File: src/rtl/raster_cmd_queue_if.sv
// Command output bus from the assembler queue to the raster engine.
// The queue drives the head command and valid; the consumer drives ready.
interface raster_cmd_queue_if #(
  parameter int COORD_W = 3
);
  logic               out_valid;
  logic               out_ready;
  logic [2:0]         out_op;
  logic [COORD_W-1:0] out_x1;
  logic [COORD_W-1:0] out_y1;
  logic [COORD_W-1:0] out_x2;
  logic [COORD_W-1:0] out_y2;
  logic [COORD_W-1:0] out_w;
  logic [COORD_W-1:0] out_h;

  modport master (
    output out_valid, out_op, out_x1, out_y1, out_x2, out_y2, out_w, out_h,
    input  out_ready
  );

  modport slave (
    input  out_valid, out_op, out_x1, out_y1, out_x2, out_y2, out_w, out_h,
    output out_ready
  );
endinterface

File: src/rtl/raster_cmd_queue.sv
// Byte-serial rasterizer command assembler feeding a DEPTH-entry fall-through FIFO; a command is at the head one cycle after its last byte.
// Backpressure via out_valid/out_ready; a command completing into a full FIFO with no pop that cycle is dropped and flagged on err_ovf.
module raster_cmd_queue #(
  parameter int COORD_W = 3,
  parameter int DEPTH   = 4
) (
  input  logic                         clk,
  input  logic                         rst_n,
  input  logic [7:0]                   ui_in,
  raster_cmd_queue_if.master           bus,
  output logic [$clog2(DEPTH+1)-1:0]   level,
  output logic                         busy,
  output logic                         err_proto,
  output logic                         err_ovf
);
  localparam int AW = (DEPTH > 1) ? $clog2(DEPTH) : 1;
  localparam int LW = $clog2(DEPTH + 1);
  localparam logic [LW-1:0] FULL_LVL = LW'(DEPTH);

  localparam logic [2:0] OP_LINE  = 3'd2;
  localparam logic [2:0] OP_PIXEL = 3'd1;
  localparam logic [2:0] OP_CLEAR = 3'd4;

  typedef struct packed {
    logic [2:0]         op;
    logic [COORD_W-1:0] x1;
    logic [COORD_W-1:0] y1;
    logic [COORD_W-1:0] x2;
    logic [COORD_W-1:0] y2;
    logic [COORD_W-1:0] w;
    logic [COORD_W-1:0] h;
  } cmd_t;

  typedef enum logic {S_IDLE = 1'b0, S_COLLECT = 1'b1} state_t;

  state_t r_state, w_nstate;
  logic [1:0] r_cnt, w_cnt_n;
  cmd_t r_cur, w_cur_n, w_ent;
  logic w_push, w_err_proto;

  cmd_t r_mem [DEPTH];
  logic [AW-1:0] r_wptr, r_rptr;
  logic [LW-1:0] r_level;
  logic r_err_proto, r_err_ovf;

  logic w_is_op, w_is_par, w_is_clear, w_last;
  logic [COORD_W-1:0] w_par;
  logic w_vld, w_full, w_pop, w_wr, w_ovf;
  cmd_t w_head;

  assign w_is_op    = ui_in[7] && (ui_in[6:5] != 2'b00);
  assign w_is_par   = ui_in[7] && (ui_in[6:5] == 2'b00);
  assign w_is_clear = ui_in[7] && (ui_in[6:0] == 7'h3F);
  assign w_par      = ui_in[COORD_W-1:0];
  // PIXEL needs one parameter byte, LINE/RECT need three.
  assign w_last     = (r_cur.op == OP_PIXEL) || (r_cnt == 2'd2);

  always_ff @(posedge clk or negedge rst_n) begin
    if (!rst_n) begin
      r_state <= S_IDLE;
      r_cnt   <= '0;
      r_cur   <= '0;
    end else begin
      r_state <= w_nstate;
      r_cnt   <= w_cnt_n;
      r_cur   <= w_cur_n;
    end
  end

  always_comb begin
    w_nstate    = r_state;
    w_cnt_n     = r_cnt;
    w_cur_n     = r_cur;
    w_ent       = '0;
    w_push      = 1'b0;
    w_err_proto = 1'b0;
    if (w_is_op) begin
      // An opcode mid-command aborts it and is decoded as a fresh opcode.
      w_err_proto = (r_state == S_COLLECT);
      w_cnt_n     = '0;
      if (w_is_clear) begin
        w_push   = 1'b1;
        w_ent.op = OP_CLEAR;
        w_nstate = S_IDLE;
      end else begin
        w_cur_n    = '0;
        w_cur_n.op = {1'b0, ui_in[6:5]};
        w_cur_n.x1 = w_par;
        w_nstate   = S_COLLECT;
      end
    end else if (w_is_par) begin
      if (r_state == S_IDLE) begin
        w_err_proto = 1'b1;
      end else begin
        case (r_cnt)
          2'd0:    w_cur_n.y1 = w_par;
          2'd1:    if (r_cur.op == OP_LINE) w_cur_n.x2 = w_par; else w_cur_n.w = w_par;
          default: if (r_cur.op == OP_LINE) w_cur_n.y2 = w_par; else w_cur_n.h = w_par;
        endcase
        w_cnt_n = r_cnt + 2'd1;
        if (w_last) begin
          w_push   = 1'b1;
          w_ent    = w_cur_n;
          w_nstate = S_IDLE;
          w_cnt_n  = '0;
        end
      end
    end
  end

  assign w_vld  = (r_level != '0);
  assign w_full = (r_level == FULL_LVL);
  assign w_pop  = w_vld && bus.out_ready;
  assign w_wr   = w_push && (!w_full || w_pop);
  assign w_ovf  = w_push && w_full && !w_pop;

  always_ff @(posedge clk) begin
    if (w_wr) r_mem[r_wptr] <= w_ent;
  end

  always_ff @(posedge clk or negedge rst_n) begin
    if (!rst_n) begin
      r_wptr      <= '0;
      r_rptr      <= '0;
      r_level     <= '0;
      r_err_proto <= 1'b0;
      r_err_ovf   <= 1'b0;
    end else begin
      if (w_wr)  r_wptr <= r_wptr + AW'(1);
      if (w_pop) r_rptr <= r_rptr + AW'(1);
      r_level     <= r_level + LW'(w_wr) - LW'(w_pop);
      r_err_proto <= w_err_proto;
      r_err_ovf   <= w_ovf;
    end
  end

  assign w_head        = w_vld ? r_mem[r_rptr] : '0;
  assign bus.out_valid = w_vld;
  assign bus.out_op    = w_head.op;
  assign bus.out_x1    = w_head.x1;
  assign bus.out_y1    = w_head.y1;
  assign bus.out_x2    = w_head.x2;
  assign bus.out_y2    = w_head.y2;
  assign bus.out_w     = w_head.w;
  assign bus.out_h     = w_head.h;

  assign level     = r_level;
  assign busy      = (r_state == S_COLLECT);
  assign err_proto = r_err_proto;
  assign err_ovf   = r_err_ovf;
endmodule

File: src/flat_wrapper.sv
// flat-port wrapper written by rule: the top's interface ports become plain ports
module raster_cmd_queue_flat 
#(
  parameter int COORD_W = 3,
  parameter int DEPTH   = 4
)
  (clk, rst_n, ui_in, level, busy, err_proto, err_ovf, bus_out_valid, bus_out_op, bus_out_x1, bus_out_y1, bus_out_x2, bus_out_y2, bus_out_w, bus_out_h, bus_out_ready);
  raster_cmd_queue_if #(.COORD_W(COORD_W)) bus_i ();
  input  logic clk;
  input  logic rst_n;
  input  logic [7:0] ui_in;
  output logic [$clog2(DEPTH+1)-1:0] level;
  output logic busy;
  output logic err_proto;
  output logic err_ovf;
  output wire logic [$bits(bus_i.out_valid)-1:0] bus_out_valid;
  output wire logic [$bits(bus_i.out_op)-1:0] bus_out_op;
  output wire logic [$bits(bus_i.out_x1)-1:0] bus_out_x1;
  output wire logic [$bits(bus_i.out_y1)-1:0] bus_out_y1;
  output wire logic [$bits(bus_i.out_x2)-1:0] bus_out_x2;
  output wire logic [$bits(bus_i.out_y2)-1:0] bus_out_y2;
  output wire logic [$bits(bus_i.out_w)-1:0] bus_out_w;
  output wire logic [$bits(bus_i.out_h)-1:0] bus_out_h;
  input wire logic [$bits(bus_i.out_ready)-1:0] bus_out_ready;
  assign bus_out_valid = bus_i.out_valid;
  assign bus_out_op = bus_i.out_op;
  assign bus_out_x1 = bus_i.out_x1;
  assign bus_out_y1 = bus_i.out_y1;
  assign bus_out_x2 = bus_i.out_x2;
  assign bus_out_y2 = bus_i.out_y2;
  assign bus_out_w = bus_i.out_w;
  assign bus_out_h = bus_i.out_h;
  assign bus_i.out_ready = bus_out_ready;
  raster_cmd_queue #(.COORD_W(COORD_W), .DEPTH(DEPTH)) u_core (.clk(clk), .rst_n(rst_n), .ui_in(ui_in), .bus(bus_i), .level(level), .busy(busy), .err_proto(err_proto), .err_ovf(err_ovf));
endmodule
File: config.mk
export PLATFORM = asap7
export DESIGN_NAME = raster_cmd_queue_flat
export DESIGN_NICKNAME = d
export VERILOG_FILES = /design/src/rtl/raster_cmd_queue_if.sv /design/src/rtl/raster_cmd_queue.sv /design/src/flat_wrapper.sv
export SDC_FILE = /design/constraint.sdc
export NUM_CORES = 1
export LEC_CHECK = 0
export BUFFER_PORTS_ARGS = -buffer_cell BUFx2_ASAP7_75t_R
export CAP_MARGIN = 15
export CORE_UTILIZATION = 55
export CORNER = TC
export DETAILED_ROUTE_END_ITERATION = 7
export PLACE_DENSITY = 0.78
export SYNTH_ARGS = -nofsm -noshare
export SYNTH_HDL_FRONTEND = slang
export SYNTH_SLANG_ARGS = --single-unit
File: constraint.sdc
# times in ps, capacitances in fF
create_clock -name clk -period 320 [get_ports clk]
set_clock_uncertainty 5 [all_clocks]
set_input_delay 48 -clock clk [delete_from_list [all_inputs] [get_ports clk]]
set_output_delay 48 -clock clk [all_outputs]
set_load 0.5 [all_outputs]
Word level (Yosys, flattened, before mapping)
Memory sizes are Yosys's and may differ from the RTL's.
Index checks and enable logic that the tools add are counted.

cells by class
  bitwise operators = 1
  muxes and demuxes = 39
  reduce and logical (&&, ||, !) cells = 21
  $add $sub $neg = 5
  equal/unequal tests = 7

operators with widths
  operator             number
  $mux 21              3
  $mux 15              4
  $mux 3               11
  $mux 20              1
  $mux 18              1
  $mux 1               15
  $mux 2               4
  $eq 7x6->1 const B   1
  $logic_and 1x1->1    7
  $add 2x1->2 const B  3
  $reduce_bool 2->1    3
  $eq 2x1->1 const B   2
  $eq 2x2->1 const B   2
  $logic_not 2->1      2
  $reduce_and 2->1     2
  $add 3x1->3          1
  $eq 3x3->1 const B   1
  $reduce_and 3->1     1
  $reduce_bool 3->1    1
  $sub 3x1->3          1
  $logic_not 1->1      2
  $logic_or 1x1->1     2
  $ne 2x2->1 const B   1
  $reduce_or 2->1      1
  $not 1->1            1

word-level totals
  register bits = 32
  logic and storage cells = 88
  bits of input ports = 11
  output and inout bits = 28
  RAM bits = 84
  memories = 1

memory list
  name          depth  bits a word  rd ports  clocked after Yosys merged registers in  wr ports  line                    source
  u_core.r_mem  4      21           1         0                                        1         raster_cmd_queue.sv:41  cmd_t r_mem [DEPTH];

Logic depth before layout (Yosys ltp)
Gate-level depths: netlist of run 1.

  word-level depth = 9
  depth in mapped cells = 10
  gate-level depth less buffers = 8

Worst setup path after synthesis of run 1
OpenSTA, ideal clock, no wires.

  kind = register -> register
  from = register u_core.r_state (netlist: u_core.busy)
  to = register u_core.r_level[2] (netlist: u_core.level[2])
  period minus slack after synthesis = 342.6 ps
  stages on the path, launching flop included = 11
  data required time = 296.1 ps
  arrival time = 318.7 ps
  buffers on the path = 3
  setup time = 18.9 ps
  slack = -22.6 ps
  cell sequence = DFFASRHQNx1 -> INVx2 -> AND3x1 -> BUFx3 -> AO21x2 -> BUFx12f -> BUFx6f -> AND2x2 -> FAx1 -> XNOR2x2 -> XNOR2x2

between the ends
  longest elaborated chain between the ends = 6

RTL lines
  what                      line                     source
  start: declaration        raster_cmd_queue.sv:36   state_t r_state, w_nstate;
  start signal: assignment  raster_cmd_queue.sv:64   r_state <= w_nstate;
  $mux 1                    raster_cmd_queue.sv:92   if (r_state == S_IDLE) begin
  $mux 1                    raster_cmd_queue.sv:91   end else if (w_is_par) begin
  $mux 1                    raster_cmd_queue.sv:77   if (w_is_op) begin
  $logic_and 1x1->1         raster_cmd_queue.sv:114  assign w_wr = w_push && (!w_full || w_pop);
  $add 3x1->3               raster_cmd_queue.sv:131  r_level <= r_level + LW'(w_wr) - LW'(w_pop);
  $sub 3x1->3               raster_cmd_queue.sv:131
  end signal: assignment    raster_cmd_queue.sv:131
  end: declaration          raster_cmd_queue.sv:43   logic [LW-1:0] r_level;

Every way passes these cells.
A chain may end at the register's enable or synchronous reset.

Worst setup path after layout of run 1
  from = register u_core.r_rptr[0]
  to = output port bus_out_h[0]

between the ends
  longest elaborated chain between the ends = 2

RTL lines
  what                      line                     source
  start: declaration        raster_cmd_queue.sv:42   logic [AW-1:0] r_wptr, r_rptr;
  start signal: assignment  raster_cmd_queue.sv:130  if (w_pop) r_rptr <= r_rptr + AW'(1);
  $mem_v2 4x21              --
  $mux 21                   raster_cmd_queue.sv:137  assign w_head = w_vld ? r_mem[r_rptr] : '0;
  end: declaration          flat_wrapper.sv:23       output wire logic [$bits(bus_i.out_h)-1:0] bus_out_h;

Every way passes these cells.

==> results of run 1 <==
## routing by layer
layer	GRT usage, %	wire [um]	part of all wire [%]
M4	2.468	192	11
M2	23.54	617	36
M6	0	0	0
M3	20.17	862	51
M5	2.806	34	2.0
M7	0	0	0
## logic make-up (layout without fill, tap and decap cells)
logic type,Yosys count,count (layout),synth area share [%]
other,1,32,0.04998
flip-flops,116,116,41.85
AO/OA/AOI/OAI,259,259,31.88
buffers and inverters,130,188,10.24
AND/OR/NAND/NOR,137,137,14.46
XOR/XNOR,7,7,1.283
adder cells (fa/ha/maj),1,1,0.2332
## stage by stage
stage	cells	area, um^2	power [W]
after global routing	832	98.42	0.002201
after CTS	829	97.70	0.002113
final	832	98.42	0.002133
after floorplan	682	89.00	0.001462
after global placement	786	91.43	0.001607
after detailed placement	786	91.43	0.001620
## cell usage in the layout, fill, tap and decap left out, types with 2 or more instances in the layout
cell type and n:
TIEHIx1 32, INVx1 71, INVx3 5, AO21x1 51, OA211x2 66, INVx2 5, OR2x2 3, AO32x1 11
AND3x2 3, DFFASRHQNx1 32, AOI21x1 49, AND4x1 7, NOR2x1 4, XNOR2x2 7, NAND2x1 63, BUFx10 18
AND2x4 2, OA21x2 52, BUFx2 48, AND3x1 24, OAI21x1 6, OR3x1 7, OR4x1 6, AO21x2 19
BUFx12f 2, DFFHQNx1 84, NAND2x2 5, BUFx6f 7, BUFx4f 8, BUFx3 22, AND2x2 11
## layout make-up
| type | instances | area, um^2 |
|---|---|---|
| tie | 32 | 1.400 |
| timing repair buffer | 78 | 7.363 |
| inverter | 78 | 3.543 |
| fill | 755 | 57.85 |
| tap | 92 | 2.683 |
| clock buffer | 29 | 4.636 |
| sequential | 116 | 36.63 |
| clock inverter | 3 | 0.2187 |
| multi-input combinational | 404 | 41.95 |
## power by group
part / leakage, nW / total (W) / switching [W] / internal (W)
clock: 6.73 / 0.000456 / 0.000172 / 0.000283
sequential: 23.8 / 0.000766 / 0.000102 / 0.000665
combinational: 54.5 / 0.000911 / 0.000403 / 0.000509
total: 85.0 / 0.00213 / 0.000677 / 0.00146
## how the worst min path moves through the flow
stage | from | depth (start not counted) | slack, ps | to
2_1_floorplan | rst_n | 0 | 22 | u_core.busy
3_3_place_gp | u_core.r_mem[3][15] | 1 | 47 | u_core.r_mem[3][15]
3_5_place_dp | u_core.r_mem[3][15] | 1 | 47 | u_core.r_mem[3][15]
4_1_cts | rst_n | 2 | 0.3 | u_core.busy
5_1_grt | ui_in[7] | 3 | 2 | u_core.err_proto
6_report | ui_in[7] | 3 | 5 | u_core.err_proto
## registers in the layout (all words and copies together), names as in the netlist
signal	count
u_core.err_proto	1
u_core.busy	1
u_core.r_wptr	2
u_core.r_mem	84
u_core.r_rptr	2
u_core.err_ovf	1
u_core.r_cur	20
u_core.level	3
u_core.r_cnt	2
## worst reg2reg max path, delay by kind of cell, from the launching register on
kind	cells	stage delay, ps
and+or+nand+nor	3	83
xor gates and xnor gates	2	70
DFF	1	62
AOI/OAI and AO/OA	1	27
adders and majority gates	1	24
buffers and inverters	1	15
## Yosys cell counts, drive strengths merged (7+ instances only)
cell type,number
AND2,13
AND3,27
AND4,8
AO21,70
AO32,11
AOI21,49
BUF,52
DFFASRHQN,32
DFFHQN,84
INV,78
NAND2,68
OA21,52
OA211,66
OR3,7
XNOR2,7
## what timing repair did
item / CTS / global route
setup buffers: 3 / 0
setup endpoints to repair: 22 / 22
endpoints found under the hold margin: 37 / 7
gates resized for setup: 15 / 10
hold buffers: 5 / 1
cloned: 3 / 2
==> results.ini, run 1 <==
[grt]
first_global_vias = 5499
grt_max_degree = 48
track_usage_pct = 10.06
grt_pass1_wl_mm = 2.732
overflow = 0

[setup_path]
crit_path_end = bus_out_h[0]
critPathLaunch = u_core.r_rptr[0]
crit_chain = BUFx6f > BUFx16f > NAND2x1 > OA211x2 > OA21x2 > BUFx2
r2r-end = u_core.level[2]
rrSetupSlack_ps = 20
critPathMaxFanout = 9
path_delay_family = buffers and inverters
crit_path_max_incr_delay_ps = 58
cp.depth = 6
required_ps = 267
path_buf_inv = 3
endpoint_kind = output pin
cp_data_arrival_time_ps = 290
worstRegToRegCells = 8
worstReg2RegStart = u_core.level[0]
crit_path_start_kind = register
crit_slowest_cell = DFFASRHQNx1
path_class = register to output pin

[synth]
synthArstFlopShare_pct = 27.59
ys_seq_area_share_pct = 41.85
synthFlopType = DFFHQNx1
ys_warn_count = 1
synth_cell_type_count = 38
synth_area_per_cell_um2 = 0.1344
synthCells = 651
synthTopCellsByArea = DFFHQNx1 28%, DFFASRHQNx1 14%, OA211x2 8.8%, AOI21x1 6.5%, NAND2x1 6.4%
synthesis.area_um2 = 87.52
synth_top_cell_by_area = DFFHQNx1
synth_top_cell_area_share_pct = 27.99
synth-seq-cells = 116

[clocking]
cts_buffers = 17
clock_latency_ps = 82
cts-htree-levels = 4
cts_tree = built
cts.sinks = 116
cts_root_buf = BUFx4
cts_max_path_buffers = 2
path_clk_slew_ps = 14

[finish]
layout-drive-gt1-share_pct = 39.05
diodes = 0
final_util_pct = 62.98
synthToLayoutAreaGrowth_pct = 12.44
fin_nets = 739

[power]
ir_drop_mv = 5.540
power_density_nw_per_um2 = 21680
power_leakage_nw = 85.03

[run]
maxCapViolations = 0

[drt]
vias = 6162
via_per_inst = 7.406
drt.antenna.violating_nets = 0
drtIter0Drc = 177
drtPass1Iterations = 4
routedWlPerCell_um = 2.050
finalWirelength_mm = 1.706
drc = 0

[placed_design]
hpwl_mm = 1.103
place_ws_ps = 15.81
io_buffers = 38
gp_congestion = 0.5526

[sta]
layout_worst_path_cycle_share_pct = 107.3
slew_violations = 0
rsz0062_at_grt = true
hold_viol = 0
timing.final.ws_setup_ps = -23.35
period_needed_ps = 343.3
worst_slew_pin_slew_ps = 148.0
maxClockFrequency_ghz = 2.912
hold-worst-slack_ps = 5.266
slew_headroom_pct = 53.74
tns_ps = -444.3
setup_violations = 21

[die]
ioPinCount = 39
die_w_um = 14.61
dieArea_um2 = 213.6
initial_utilization_pct = 56.01
die_y_um = 14.61
core.rowCount = 46
core_area_um2 = 156.3

[min_path]
hp-class = input pin to register

[outcome]
run_status = finished, violations left
violations = negative setup slack

Note: power is estimated with default switching activity, not from simulation.
==> inputs of run 2 (changes only) <==
Settings changed: RECOVER_POWER set to 100, SKIP_LAST_GASP set to 1.
==> results.ini, run 2 (same netlist as run 1, synthesis figures left out) <==
[outcome]
run_status = finished, violations left
violations = negative setup slack

[min_path]
hp-class = input pin to register
hold_start = ui_in[7]
worstHoldPathCells = 3
min_to = u_core.err_proto

[power]
power_density_nw_per_um2 = 21680
p_switching_w = 0.0006749
switching_share_pct = 31.76
ir_drop_mv = 5.430
clkPwrFrac_pct = 21.5
combPwrFrac_pct = 42.6
power_leakage_nw = 83.91
internal_power_w = 0.001450
pwr-share-seq_pct = 36.0

[die]
ioPinCount = 39
die_y_um = 14.61
dieArea_um2 = 213.6
die_w_um = 14.61
core_area_um2 = 156.3
core.rowCount = 46
initial_utilization_pct = 56.01

[finish]
largest-register = u_core.r_mem
diodes = 0
post-route-cell-area_um2 = 97.99
synthToLayoutAreaGrowth_pct = 11.96
fillers = 772
largest_reg_flops = 84
layout-drive-gt1-share_pct = 37.97
layout_commonest_cell = DFFHQNx1
mostFrequentLayoutCells = 84 x DFFHQNx1, 74 x INVx1, 66 x OA211x2
fin_nets = 739

[sta]
layout_worst_path_cycle_share_pct = 107.6
maxClockFrequency_ghz = 2.905
period_needed_ps = 344.3
hold-worst-slack_ps = 5.525
slew_headroom_pct = 48.29
setup_violations = 42
rsz0062_at_grt = true
slew_violations = 0
worst_slew_pin_slew_ps = 165.5
tns_ps = -585.4
hold_viol = 0
timing.final.ws_setup_ps = -24.25

[drt]
drtPass1Iterations = 4
via_per_inst = 7.484
drt.antenna.violating_nets = 0
drtIter0Drc = 169
vias = 6227
finalWirelength_mm = 1.713
routedWlPerCell_um = 2.059
drc = 0

[run]
maxCapViolations = 0

[setup_path]
path_buf_inv = 3
path_class = register to output pin
required_ps = 267
worstReg2RegStart = u_core.r_cur[18]
endpoint_kind = output pin
crit_chain = BUFx6f > BUFx16f > NAND2x1 > OA211x2 > OA21x2 > BUFx2
critPathMaxFanout = 9
rrSetupSlack_ps = -21
cp_data_arrival_time_ps = 291
crit_path_start_kind = register
crit_slowest_cell = DFFASRHQNx1
crit_path_max_incr_delay_ps = 58
worstRegToRegCells = 6
path_delay_family = buffers and inverters
critPathLaunch = u_core.r_rptr[0]
r2r-end = u_core.r_mem[2][19]

[clocking]
path_clk_slew_ps = 14
clock_latency_ps = 82
cts_tree = built
cts_buffers = 17
cts.sinks = 116
cts_root_buf = BUFx4
cts-htree-levels = 4
cts_max_path_buffers = 2

[grt]
overflow = 0
grt_pass1_wl_mm = 2.732
first_global_vias = 5499
track_usage_pct = 10.06
grt_max_degree = 48

[placed_design]
io_buffers = 38
gp_congestion = 0.5526
hpwl_mm = 1.103
place_area_um2 = 91.43

-- run 2: area by class of cell --
| type | instances | area (um^2) | share of cell area, % |
|---|---|---|---|
| clock buffers | 29 | 4.636 | 4.731 |
| clock inverters | 3 | 0.2187 | 0.2232 |
| inverters | 78 | 3.499 | 3.571 |
| multi-input cells | 404 | 41.83 | 42.69 |
| flip-flops and latches | 116 | 36.63 | 37.38 |
| well taps | 92 | 2.683 | 2.738 |
| tie cells | 32 | 1.400 | 1.428 |
| repair buffers | 78 | 7.100 | 7.246 |
-- run 2: how the worst max path moves through the flow --
stage / slack (ps) / depth (start not counted) / to
after detailed placement: 16 / 8 / u_core.level[2]
after global placement: 23 / 8 / u_core.level[2]
after floorplan: -20 / 10 / u_core.level[2]
final: -24 / 6 / bus_out_h[0]
after global routing: -32 / 6 / bus_out_x2[1]
after CTS: -22 / 6 / bus_out_op[0]
-- run 2: repair_timing --
| item | CTS | global route |
|---|---|---|
| setup buffers | 3 | 0 |
| hold endpoints to repair | 37 | 7 |
| hold buffers | 5 | 1 |
| gates cloned | 3 | 2 |
| gates resized for setup | 15 | 8 |
| endpoints found under the setup margin | 22 | 22 |
-- run 2: power by group through the flow --
stage	combinational, W	sequential (W)	clock, W
after floorplan	0.000691	0.000771	0
after global placement	0.000831	0.000776	0
after detailed placement	0.000841	0.000780	0
after CTS	0.000890	0.000765	0.000457
after global routing	0.000947	0.000772	0.000472
final	0.000905	0.000764	0.000456
-- run 2: routing by layer --
metal	track usage (%)	vias to the layer above	wire, um
M6	0	0	0
M5	2.806	0	34
M7	0	-	0
M1	-	2365	-
M2	23.54	3417	623
M3	20.17	405	861
M4	2.468	40	193
-- run 2: per-stage QoR --
| stage | util, % | total power [W] | setup WS (ps) | std cells |
|---|---|---|---|---|
| after CTS | 62.52 | 0.002113 | -22.21 | 829 |
| after global placement | 58.51 | 0.001607 | 22.61 | 786 |
| after global routing | 62.71 | 0.002192 | -31.96 | 832 |
| after detailed placement | 58.51 | 0.001620 | 15.81 | 786 |
| after floorplan | - | 0.001462 | -19.56 | 682 |
| final | 62.71 | 0.002125 | -24.25 | 832 |
-- run 2: worst reg2reg max path, delay by kind of cell (launching register included) --
family                 cells  stage delay (ps)
AOI/OAI and AO/OA          3              107
buffers and inverters      2               63
and+or+nand+nor            1               86
DFF                        1               66
